$ cat src/rtl/sync_fifo_prog.sv
// sync_fifo_prog
// Single-clock FIFO for any depth of 2 or more. The pointers wrap explicitly
// at FIFO_DEPTH-1, so the depth does not need to be a power of two.
// Almost-full and almost-empty thresholds are set at run time. The count
// output reports the current occupancy.
//
// Optional feature (macro FIFO_WATERMARK_EN): when the macro is defined, the
// block adds a peak-occupancy register (max_count) and a clear input (wm_clr).
// When it is undefined, both ports are absent and all other behaviour is
// unchanged.
//
// Handshake: a write is accepted on a rising edge when wr_en=1 and the
// registered full flag is 0. A read is accepted on a rising edge when rd_en=1
// and the registered empty flag is 0. Acceptance never looks at the opposite
// port in the same cycle, so a full FIFO rejects a write even while it is
// being read, and an empty FIFO rejects a read even while it is being written.
// wr_ack, overflow and underflow report the outcome of the previous edge for
// exactly one cycle. Read data appears on data_out one cycle after the
// accepted read.
module sync_fifo_prog #(
  parameter int FIFO_WIDTH = 16,
  parameter int FIFO_DEPTH = 8,
  parameter int CNT_W      = $clog2(FIFO_DEPTH + 1)
) (
  input  logic                  clk,
  input  logic                  rst_n,
  input  logic [FIFO_WIDTH-1:0] data_in,
  input  logic                  wr_en,
  input  logic                  rd_en,
  input  logic [CNT_W-1:0]      af_level,
  input  logic [CNT_W-1:0]      ae_level,
`ifdef FIFO_WATERMARK_EN
  input  logic                  wm_clr,
  output logic [CNT_W-1:0]      max_count,
`endif
  output logic [FIFO_WIDTH-1:0] data_out,
  output logic [CNT_W-1:0]      count,
  output logic                  full,
  output logic                  empty,
  output logic                  almostfull,
  output logic                  almostempty,
  output logic                  wr_ack,
  output logic                  overflow,
  output logic                  underflow
);

  localparam int              PTR_W    = $clog2(FIFO_DEPTH);
  localparam logic [PTR_W-1:0] PTR_LAST = PTR_W'(FIFO_DEPTH - 1);
  localparam logic [CNT_W-1:0] CNT_FULL = CNT_W'(FIFO_DEPTH);

  logic [FIFO_WIDTH-1:0] mem [FIFO_DEPTH];
  logic [PTR_W-1:0]      wr_ptr;
  logic [PTR_W-1:0]      rd_ptr;
  logic [PTR_W-1:0]      wr_ptr_next;
  logic [PTR_W-1:0]      rd_ptr_next;
  logic [CNT_W-1:0]      count_q;
  logic [CNT_W-1:0]      count_next;
  logic                  wr_acc;
  logic                  rd_acc;

  // Status flags come only from the registered count and the level inputs.
  // A threshold change therefore shows up in the same cycle.
  assign count       = count_q;
  assign full        = (count_q == CNT_FULL);
  assign empty       = (count_q == '0);
  assign almostfull  = (count_q >= af_level) && !full;
  assign almostempty = (count_q <= ae_level) && !empty;

  // Acceptance decisions use the registered flags only.
  assign wr_acc = wr_en && !full;
  assign rd_acc = rd_en && !empty;

  // Next pointer and occupancy values. Each pointer wraps at the last entry.
  always_comb begin
    wr_ptr_next = wr_ptr;
    rd_ptr_next = rd_ptr;
    count_next  = count_q;
    if (wr_acc) begin
      wr_ptr_next = (wr_ptr == PTR_LAST) ? '0 : wr_ptr + 1'b1;
    end
    if (rd_acc) begin
      rd_ptr_next = (rd_ptr == PTR_LAST) ? '0 : rd_ptr + 1'b1;
    end
    case ({wr_acc, rd_acc})
      2'b10:   count_next = count_q + 1'b1;
      2'b01:   count_next = count_q - 1'b1;
      default: count_next = count_q;
    endcase
  end

  // The storage array has no reset. Stale contents cannot be read because
  // the count and the pointers are reset.
  always_ff @(posedge clk) begin
    if (wr_acc) begin
      mem[wr_ptr] <= data_in;
    end
  end

  // Pointer, count and read-data registers.
  always_ff @(posedge clk) begin
    if (!rst_n) begin
      wr_ptr   <= '0;
      rd_ptr   <= '0;
      count_q  <= '0;
      data_out <= '0;
    end else begin
      wr_ptr  <= wr_ptr_next;
      rd_ptr  <= rd_ptr_next;
      count_q <= count_next;
      if (rd_acc) begin
        data_out <= mem[rd_ptr];
      end
    end
  end

  // One-cycle status pulses that report the outcome of the previous edge.
  always_ff @(posedge clk) begin
    if (!rst_n) begin
      wr_ack    <= 1'b0;
      overflow  <= 1'b0;
      underflow <= 1'b0;
    end else begin
      wr_ack    <= wr_acc;
      overflow  <= wr_en && full;
      underflow <= rd_en && empty;
    end
  end

`ifdef FIFO_WATERMARK_EN
  // Peak occupancy. The register tracks count_next, so it matches the count
  // that becomes visible after the same edge.
  always_ff @(posedge clk) begin
    if (!rst_n) begin
      max_count <= '0;
    end else if (wm_clr) begin
      max_count <= count_next;
    end else if (count_next > max_count) begin
      max_count <= count_next;
    end
  end
`endif

endmodule

$ cat config.mk
export PLATFORM = ihp-sg13g2
export DESIGN_NAME = sync_fifo_prog
export DESIGN_NICKNAME = d
export VERILOG_FILES = /design/src/rtl/sync_fifo_prog.sv
export SDC_FILE = /design/constraint.sdc
export NUM_CORES = 1
export LEC_CHECK = 0
export BUFFER_PORTS_ARGS = -buffer_cell sg13g2_buf_1
export CAP_MARGIN = 20
export CORE_UTILIZATION = 54
export DETAILED_ROUTE_END_ITERATION = 8
export PLACE_DENSITY = 0.87
export SLEW_MARGIN = 20
export SYNTH_ARGS = -nofsm -noshare
export SYNTH_HDL_FRONTEND = slang
export SYNTH_SLANG_ARGS = --single-unit
$ cat constraint.sdc
create_clock -name clk -period 1.2 [get_ports clk]
set_clock_uncertainty 0.1 [all_clocks]
set_input_delay 0.06 -clock clk [delete_from_list [all_inputs] [get_ports clk]]
set_output_delay 0.06 -clock clk [all_outputs]
set_load 0.05 [all_outputs]
Word level (Yosys, flattened, before mapping)
Memories as Yosys holds them, arrays and structs flattened. A register that Yosys moved wholly into a read port is not among the register bits.
Cells that the tools add are included.
{ "word_totals": {"n_memories": 1, "output_inout_bits": 27, "ram_bits": 128, "regBits": 13} }
{ "classes": {"mux": 5, "order_cmp": 2, "add_sub_neg": 4, "n_eq_ne": 5, "n_reduce_logical": 11} }
{ "memory_table": {"columns": ["memory", "depth", "width", "rd", "rd_clocked_by_memory_dff", "write_ports", "line", "text"], "rows": [
  ["mem", 8, 16, 1, 1, 1, "51", "logic [FIFO_WIDTH-1:0] mem [FIFO_DEPTH];"]
]} }
{ "ops": {"columns": ["op", "n"], "rows": [
  ["$pmux 4 s2", 1],
  ["$add 3x1->3 const B", 2],
  ["$eq 3x3->1 const B", 2],
  ["$logic_and 1x1->1", 6],
  ["$mux 3", 2],
  ["$add 4x1->4 const B", 1],
  ["$eq 4x4->1 const B", 1],
  ["$ge 4x4->1", 1],
  ["$le 4x4->1", 1],
  ["$logic_not 4->1", 1],
  ["$sub 4x1->4 const B", 1],
  ["$logic_not 1->1", 3],
  ["$eq 2x1->1 const B", 1],
  ["$eq 2x2->1 const B", 1],
  ["$mux 1", 2],
  ["$reduce_bool 2->1", 1]
]} }

Logic depth before layout (Yosys ltp)
Gate-level depths: netlist of run 1.
{ "depth": {"depth_word": 5, "ltp_mapped": 9, "ltp_nobuf": 5} }

Worst setup path after synthesis of run 1
No wires, ideal clock.
{ "synth_path": {"path_type": "register to output", "start": "register count_q[0] (netlist: count[0])", "end": "output port almostfull", "setup_slack_ns": -0.300, "arrival_time_ns": 1.340, "path_stages_with_launch": 7, "cell_sequence": "dfrbpq_1 -> buf_8 -> or3_1 -> buf_4 -> nor2_1 -> a221oi_1 -> a21o_1"} }
{ "synth_between": {"elab_chain_len": 3, "word_cells_on_any_way": 4, "cone_classes": "order compare (1); eq/ne (1); reduce/logical (2)"} }
{ "synth_lines": {"columns": ["element", "line", "text"], "rows": [
  ["start: declaration", "56", "logic [CNT_W-1:0] count_q;"],
  ["start signal: assignment", "109", "count_q <= count_next;"],
  ["$eq 4x4->1", "64", "assign full = (count_q == CNT_FULL);"],
  ["via full", "38", "output logic full,"],
  ["$logic_not 1->1", "66", "assign almostfull = (count_q >= af_level) && !full;"],
  ["$logic_and 1x1->1", "66", null],
  ["end: declaration", "40", "output logic almostfull,"]
]} }
The timed path passes the listed nets, and every way through them passes these cells.

Worst setup path after layout of run 1
{ "layout_path": {"start": "register count_q[1] (netlist: count[1])", "end": "output port almostempty"} }
{ "layout_between": {"elab_chain_len": 3, "word_cells_on_any_way": 4, "cone_classes": "order compare (1); reduce/logical (3)"} }
{ "layout_lines": {"columns": ["element", "line", "text"], "rows": [
  ["parallel branches: the longest is 2 deep, another holds $le 4x4->1", null, null],
  ["$logic_and 1x1->1 *", "67", "assign almostempty = (count_q <= ae_level) && !empty;"],
  ["end: declaration", "41", "output logic almostempty,"]
]} }
Every way passes the cells marked *.

==> results of run 1 <==
## area by class of cell
type	instances	area, sq um	share of cell area (%)
Sequential cell	157	7700	42.6
Multi-Input combinational cell	312	5210	28.8
Timing Repair Buffer	174	2430	13.4
Clock inverter	3	16.3	0.0904
Inverter	9	67.1	0.372
Clock buffer	50	1510	8.36
Tie cell	157	1140	6.31
## power groups by stage
| stage | registers (uW) | logic [uW] | clock network (uW) |
|---|---|---|---|
| 2_1_floorplan | 9920 | 2870 | 0 |
| 3_3_place_gp | 9680 | 3910 | 0 |
| 3_5_place_dp | 9750 | 4010 | 0 |
| 4_1_cts | 9700 | 4310 | 5740 |
| 5_1_grt | 9850 | 5090 | 6030 |
| 6_report | 9730 | 4820 | 5750 |
## cell usage in the layout (no fill, tap or decap), drive strengths merged, types with 3 or more instances in the layout
master	instances
buf	205
tiehi	157
dfrbpq	157
mux2	129
nor3	37
o21ai	32
mux4	32
nor2	26
dlygate4sd3	19
inv	12
nand4	8
nor2b	7
nand2	6
nand2b	5
a21oi	5
nand3	4
nor4	4
a221oi	3
## worst paths after layout
kind                    from           to  cells past startpoint
setup reg to reg    count[1]   mem[0][13]                      9
setup / recovery    count[1]  almostempty                      7
hold / removal    mem[5][12]   mem[5][12]                      1
hold reg to reg   mem[5][12]   mem[5][12]                      1
## stage by stage
stage          hold slack, ns  setup slack (ns)  instances  TNS, ns  total power [uW]
2_1_floorplan           0.149            -0.160        701   -10.76             12800
3_3_place_gp            0.196           -0.0741        759    -2.01             13600
3_5_place_dp            0.202            -0.109        759    -4.12             13800
4_1_cts                 0.197            -0.283        843   -10.29             19700
5_1_grt                 0.225            -0.336        862   -33.97             21000
6_report                0.217            -0.253        862   -25.81             20300
## kinds of logic (layout without fill, tap and decap cells)
logic type	count (synthesis)	in the layout	share of synthesized area, %
AO/OA/AOI/OAI	43	43	3.06
XOR/XNOR	4	4	0.423
buffers and inverters	75	236	7.30
flip-flops	157	157	56.1
multiplexers	161	161	26.0
other	1	157	0.0529
AND/OR/NAND/NOR	104	104	7.11
## registers in the layout (all words and copies together) (netlist names)
name / cells
count: 4
data_out: 16
mem: 128
overflow: 1
rd_ptr: 3
underflow: 1
wr_ack: 1
wr_ptr: 3
## per-layer routing
layer | global-route usage, % | part of all wire, %
Metal2 | 24.4 | 57
Metal3 | 14.1 | 40
Metal4 | 0.272 | 3.8
Metal5 | 0 | 0
## timing repair
item / 4_1_cts / 5_1_grt
gates cloned: 0 / 0
resized for setup: 43 / 46
pin swaps: 20 / 33
endpoints found under the setup margin: 75 / 156
setup buffers: 13 / 20
hold buffers: 19 / 0
endpoints found under the hold margin: 136 / 0
==> impl_metrics.ini, run 1 <==
[cts]
numCtsBuffers = 49
h-tree-depth = 5
cts_root_buf = buf_8
path_clk_slew_ns = 0.03
cts_tree = built
clock_sinks = 157
clk_latency_ns = 0.37
clock_path_buffers = 3

[route]
wl_per_cell_microns = 32.7
routed_wl_mm = 28.2
firstDrtPassIters = 4
wl_metal4_mm = 1.06
vias = 5267
viasPerCell = 6.11
postRouteAntennaNets = 0
drt-initial-drc-count = 288
dr_wl_metal3_mm = 11.1
metal2Wirelength_mm = 16.0
drc = 0

[synth]
synthFlopType = dfrbpq_1
ys_types = 35
avgSynthCellArea_sq_um = 25.2
synth_common_cells = dfrbpq_1, mux2_1, nor3_1, mux4_1, o21ai_1
synth_top_area_share_pct = 56.1
yosysMostFrequentCell = dfrbpq_1
ys_seq_area_share_pct = 56.1
netlist_area_sq_um = 13700
synthTopCellsByArea = dfrbpq_1, mux2_1, mux4_1
ys_ff_latch = 157
syn_inst = 545
netlist.top_cell.by_area = dfrbpq_1
yosys_warnings = 1

[power_and_ir_drop]
seqPwrFrac_pct = 47.9
p_int_uw = 15600
comb_power_share_pct = 23.7
swShare_pct = 23.1
ir_worst_vdd_mv = 14.3
clock_power_share_pct = 28.3
leakagePower_uw = 0.589
power_switching_uw = 4690
powerDensity_nw_per_um2 = 1120

[grt]
globalRouteOverflowTotal = 0
grt_pass1_vias = 5465
grt_max_degree = 17
grt_pass1_wl_mm = 39.8
antenna_found_initial = 0
grt_util_all_layers_pct = 9.42

[final_layout]
drive_gt1_share_pct = 19.8
stdcell_area_sq_um = 18100
final_util_pct = 73.4
antennaDiodeCount = 0
fillers = 897
area_delta_synth_final_pct = 31.8
final_nets = 888

[worst_setup_path]
slowest_stage = dfrbpq_2
path_delay_family = buffers and inverters
crit_fanout = 3
crit_path_start_kind = flop
end_kind = output pin
cp.required_ns = 1.04
max_stage_delay_ns = 0.19
cp_num_buf_inv = 3
r2r_setup_slack_ns = -0.23
crit_chain = buf_8, nand2b_1, a221oi_1, buf_1, o21ai_1, o21ai_1, buf_8
critPathArrivalTime_ns = 1.29
path_class = flop to output pin

[timing]
rsz0062_at_grt = true
slew_violations = 0
hold_viol_final = 0
drv_fanout = 1
period_share_pct = 121
timing.fmax_mhz = 688
relSlewSlack_pct = 86.5
final.min_clock_period_ns = 1.45
setup_viol = 155
worst_pin_slew_ns = 0.337
fin_ws_ns = -0.253

[floorplan]
fp.dieH_microns = 194
io_pins = 55
core_sq_um = 24600
nWellTaps = 0
start_util_pct = 55.7
dieArea_sq_um = 37800
die_w_microns = 194
rows = 41

[place]
place_area_sq_um = 15300
gp_congestion = 0.482
dp_hpwl_mm = 17.6
io_buffers = 54

[job]
max_cap_violations = 0

[worst_hold_path]
hold_class = flop to flop

[status]
status = finished with violations
violations = fanout limit, setup timing
Power figures use the tool's default switching activity.
==> inputs of run 2 (changes only) <==
--- a/config.mk
+++ b/config.mk
@@ -6,8 +6,8 @@
 export NUM_CORES = 1
 export LEC_CHECK = 0
 export BUFFER_PORTS_ARGS = -buffer_cell sg13g2_buf_1
-export CAP_MARGIN = 20
 export CORE_UTILIZATION = 54
+export CTS_BUF_LIST = sg13g2_buf_4 sg13g2_buf_8 sg13g2_buf_16
 export DETAILED_ROUTE_END_ITERATION = 8
 export PLACE_DENSITY = 0.87
 export SLEW_MARGIN = 20
==> impl_metrics.ini, run 2 (same netlist as run 1, synthesis figures left out) <==
[status]
status = finished with violations
violations = fanout limit, setup timing

[timing]
timing.fmax_mhz = 688
slew_violations = 0
worst_pin_slew_ns = 0.345
setup_viol = 155
hold_viol_final = 0
final.min_clock_period_ns = 1.45
fin_ws_ns = -0.252
relSlewSlack_pct = 86.2
period_share_pct = 121
drv_fanout = 1
rsz0062_at_grt = true

[cts]
cts_tree = built
path_clk_slew_ns = 0.02
clk_latency_ns = 0.37
clock_sinks = 157
numCtsBuffers = 49
h-tree-depth = 5
clock_path_buffers = 3
cts_root_buf = buf_8

[final_layout]
final_util_pct = 73.4
area_delta_synth_final_pct = 31.8
layout_common_cells = tiehi, dfrbpq_1, mux2_1
drive_gt1_share_pct = 19.8
antennaDiodeCount = 0
final_common_cell = tiehi
final_nets = 888
largest_reg_flops = 128
largest_register = mem

[power_and_ir_drop]
total_power_uw = 20300
ir_worst_vdd_mv = 14.3
leakagePower_uw = 0.590
powerDensity_nw_per_um2 = 1120

[grt]
globalRouteOverflowTotal = 0
antenna_found_initial = 0
metal4_usage_pct = 0.272
grt_pass1_vias = 5465
use_metal2_pct = 24.4
grt.metal3_usage_pct = 14.1
busiest_layer = Metal2
grt_max_degree = 17
grt_util_all_layers_pct = 9.42
grt_pass1_wl_mm = 39.8

[floorplan]
core_sq_um = 24600
fp.dieH_microns = 194
rows = 41
start_util_pct = 55.7
dieArea_sq_um = 37800
nWellTaps = 0
die_w_microns = 194
io_pins = 55

[route]
firstDrtPassIters = 5
metal2Wirelength_mm = 15.9
drt-initial-drc-count = 329
wl_per_cell_microns = 32.7
dr_wl_metal3_mm = 11.2
postRouteAntennaNets = 0
drc = 0
routed_wl_mm = 28.2
viasPerCell = 6.10
vias = 5259
wl_metal4_mm = 1.10

[worst_setup_path]
path_class = flop to output pin
cp.required_ns = 1.04
crit_path_start_kind = flop
crit_fanout = 3
critPathArrivalTime_ns = 1.29
end_kind = output pin

[place]
dp_hpwl_mm = 17.6
gp_congestion = 0.482
io_buffers = 54

[worst_hold_path]
hold_class = flop to flop

[job]
max_cap_violations = 0
==> run 2: cell types whose count changed in the layout (fill, tap and decap cells not counted), sizes merged <==
cell	delta
buf	-1
inv	+1
==> run 2: worst max-delay path, stage by stage, from the launching register on <==
cell and delay, ns:
dfrbpq_2 0.19, buf_8 0.08, nand2b_1 0.09, a221oi_1 0.18, buf_1 0.12, o21ai_1 0.06
o21ai_1 0.08, buf_8 0.13
==> run 2: final cells by class <==
| cell class | instances | area (sq um) |
|---|---|---|
| sequential | 157 | 7700 |
| multi-input combinational | 312 | 5210 |
| fill | 897 | 6560 |
| timing repair buffer | 174 | 2430 |
| inverter | 9 | 67.1 |
| clock buffer | 49 | 1500 |
| tie | 157 | 1140 |
| clock inverter | 4 | 21.8 |
==> run 2: stage by stage <==
| stage | hold slack, ns | setup slack [ns] | instance area, sq um | setup TNS [ns] | cells |
|---|---|---|---|---|---|
| final | 0.215 | -0.252 | 18100 | -25.44 | 862 |
| after global routing | 0.225 | -0.337 | 18100 | -34.51 | 862 |
| after CTS | 0.197 | -0.283 | 17500 | -10.29 | 843 |
| after detailed placement | 0.202 | -0.109 | 15300 | -4.12 | 759 |
| after global placement | 0.196 | -0.0741 | 15300 | -2.01 | 759 |
| after floorplan | 0.149 | -0.160 | 15100 | -10.76 | 701 |
==> run 2: final timing paths <==
path | startpoint | end | slack (ns) | depth (start not counted)
hold reg to reg | mem[1][13] | mem[1][13] | 0.22 | 1
setup reg to reg | count[1] | mem[0][13] | -0.24 | 9
hold / removal | mem[1][13] | mem[1][13] | 0.22 | 1
setup / recovery | count[1] | almostempty | -0.25 | 7
==> run 2: what timing repair did <==
action / in CTS / in global routing
resized for setup: 43 / 46
hold endpoints to repair: 136 / 0
hold buffers: 19 / 0
pin swaps: 20 / 33
cloned: 0 / 0
setup endpoints to repair: 75 / 156
setup buffers: 13 / 20
==> run 2: layer usage <==
metal	up-vias	part of all wire, %
Metal1	2604	-
Metal2	2486	56
Metal3	169	40
Metal4	0	3.9
Metal5	-	0
==> run 2: power breakdown <==
part / internal, uW / switching, uW / total (uW)
sequential: 9120 / 616 / 9730
combinational: 2530 / 2290 / 4820
clock: 3960 / 1770 / 5730
==> inputs of run 3 (changes only) <==
--- a/config.mk
+++ b/config.mk
@@ -6,6 +6,7 @@
 export NUM_CORES = 1
 export LEC_CHECK = 0
 export BUFFER_PORTS_ARGS = -buffer_cell sg13g2_buf_1
+export CORE_ASPECT_RATIO = 1.5
 export CORE_UTILIZATION = 54
 export CTS_BUF_LIST = sg13g2_buf_4 sg13g2_buf_8 sg13g2_buf_16
 export DETAILED_ROUTE_END_ITERATION = 8
==> impl_metrics.ini, run 3 (same netlist as run 1, synthesis figures left out) <==
[status]
status = finished with violations
violations = fanout limit, setup timing

[final_layout]
drive_gt1_share_pct = 20.9
layout_common_cells = tiehi, dfrbpq_1, mux2_1
final_util_pct = 73.3
area_delta_synth_final_pct = 33.5
layoutNonFillerInstCount = 868
largest_reg_flops = 128
antennaDiodeCount = 0
stdcell_area_sq_um = 18300
final_common_cell = tiehi
largest_register = mem
final_nets = 894
fillers = 855

[worst_hold_path]
hold_depth = 1
hold_class = flop to flop
min_to = mem[5][7]
min_from = mem[5][7]

[worst_setup_path]
r2r_setup_slack_ns = -0.32
reg2reg_from = count[1]
crit_top_cell = buf_8
timing.rr.end = mem[0][0]
cp.required_ns = 1.35
critPathArrivalTime_ns = 1.67
r2r_cells = 10
slowest_stage = dfrbpq_2
end_kind = flop
crit_path_start_kind = flop
crit_fanout = 5
max_stage_delay_ns = 0.21
crit_chain = buf_8, buf_8, or3_1, o21ai_1, buf_8, nor4_2, buf_8, buf_8, buf_16, mux2_1
path_class = flop to flop

[floorplan]
start_util_pct = 54.9
die_w_microns = 165
fp.dieH_microns = 230
io_pins = 55
rows = 51
dieArea_sq_um = 38000
core_sq_um = 25000
nWellTaps = 0

[power_and_ir_drop]
p_int_uw = 15700
power_switching_uw = 5030
clock_power_share_pct = 28.0
seqPwrFrac_pct = 47.3
powerDensity_nw_per_um2 = 1130
leakagePower_uw = 0.614
comb_power_share_pct = 24.7
ir_worst_vdd_mv = 14.1
swShare_pct = 24.3

[route]
postRouteAntennaNets = 0
drc = 0
viasPerCell = 6.68
vias = 5798
routed_wl_mm = 32.1
drt-initial-drc-count = 538
wl_per_cell_microns = 37.0
firstDrtPassIters = 5

[cts]
path_clk_slew_ns = 0.03
clock_sinks = 157
h-tree-depth = 5
numCtsBuffers = 49
clock_path_buffers = 3
cts_tree = built
clk_latency_ns = 0.37
cts_root_buf = buf_8

[timing]
rsz0062_at_grt = true
tns_ns = -35.79
fin_ws_ns = -0.323
period_share_pct = 127
hold_viol_final = 0
slew_violations = 0
holdWs_ns = 0.218
drv_fanout = 1
worst_pin_slew_ns = 0.324
timing.fmax_mhz = 657
relSlewSlack_pct = 87.1
final.min_clock_period_ns = 1.52
setup_viol = 156

[grt]
globalRouteOverflowTotal = 0
grt_max_degree = 17
antenna_found_initial = 0
grt_util_all_layers_pct = 10.7
grt_pass1_vias = 5778
grt_pass1_wl_mm = 44.4

[place]
place_area_sq_um = 15400
placed_cells = 762
dp_hpwl_mm = 18.3
io_buffers = 54
gp_congestion = 0.466

[job]
max_cap_violations = 0
-- run 3: critical path, delay by kind of cell (launching register included) --
kind	cells	cell delay, ns
multiplexers	1	0.16
AND/OR/NAND/NOR	2	0.29
buffers and inverters	6	0.54
AO/OA/AOI/OAI	1	0.10
flip-flops	1	0.21
-- run 3: through the flow --
stage                     total power [uW]  setup slack [ns]
final                                20700            -0.323
after global routing                 21300            -0.397
after CTS                            20000            -0.296
after detailed placement             13700           -0.0879
after global placement               13500           -0.0337
after floorplan                      12800            -0.160
-- run 3: how the worst max path moves through the flow --
stage | startpoint | end | slack [ns]
after detailed placement | count[1] | mem[0][15] | -0.09
after global routing | count[1] | almostfull | -0.40
after global placement | count[1] | mem[2][12] | -0.03
after CTS | count[1] | almostempty | -0.30
after floorplan | count[0] | mem[2][0] | -0.16
final | count[1] | mem[0][0] | -0.32
-- run 3: final cells by class --
type	count	area, sq um	share of cell area (%)
flip-flops and latches	157	7700	42.0
multi-input cells	312	5250	28.7
inverters	9	67.1	0.367
clock inverters	4	21.8	0.119
tie cells	157	1140	6.22
clock buffers	49	1500	8.22
repair buffers	180	2620	14.3
-- run 3: power by group through the flow --
| stage | combinational (uW) | clock (uW) | sequential (uW) |
|---|---|---|---|
| final | 5120 | 5810 | 9800 |
| after CTS | 4490 | 5740 | 9730 |
| after detailed placement | 3950 | 0 | 9770 |
| after floorplan | 2870 | 0 | 9920 |
| after global routing | 5350 | 6050 | 9890 |
| after global placement | 3820 | 0 | 9690 |
-- run 3: repair_timing --
| item | 4_1_cts | 5_1_grt |
|---|---|---|
| pin swaps | 19 | 39 |
| hold endpoints to repair | 139 | 0 |
| resized for setup | 52 | 54 |
| endpoints found under the setup margin | 96 | 160 |
| setup buffers | 28 | 11 |
| hold buffers | 19 | 0 |
-- run 3: metal layers --
layer   vias to the layer above  track usage [%]  routed length [microns]
Metal1                     2608                -                        -
Metal2                     2845             29.5                    17700
Metal3                      331             14.2                    11900
Metal4                       14            0.750                     2420
Metal5                        -                0                       69
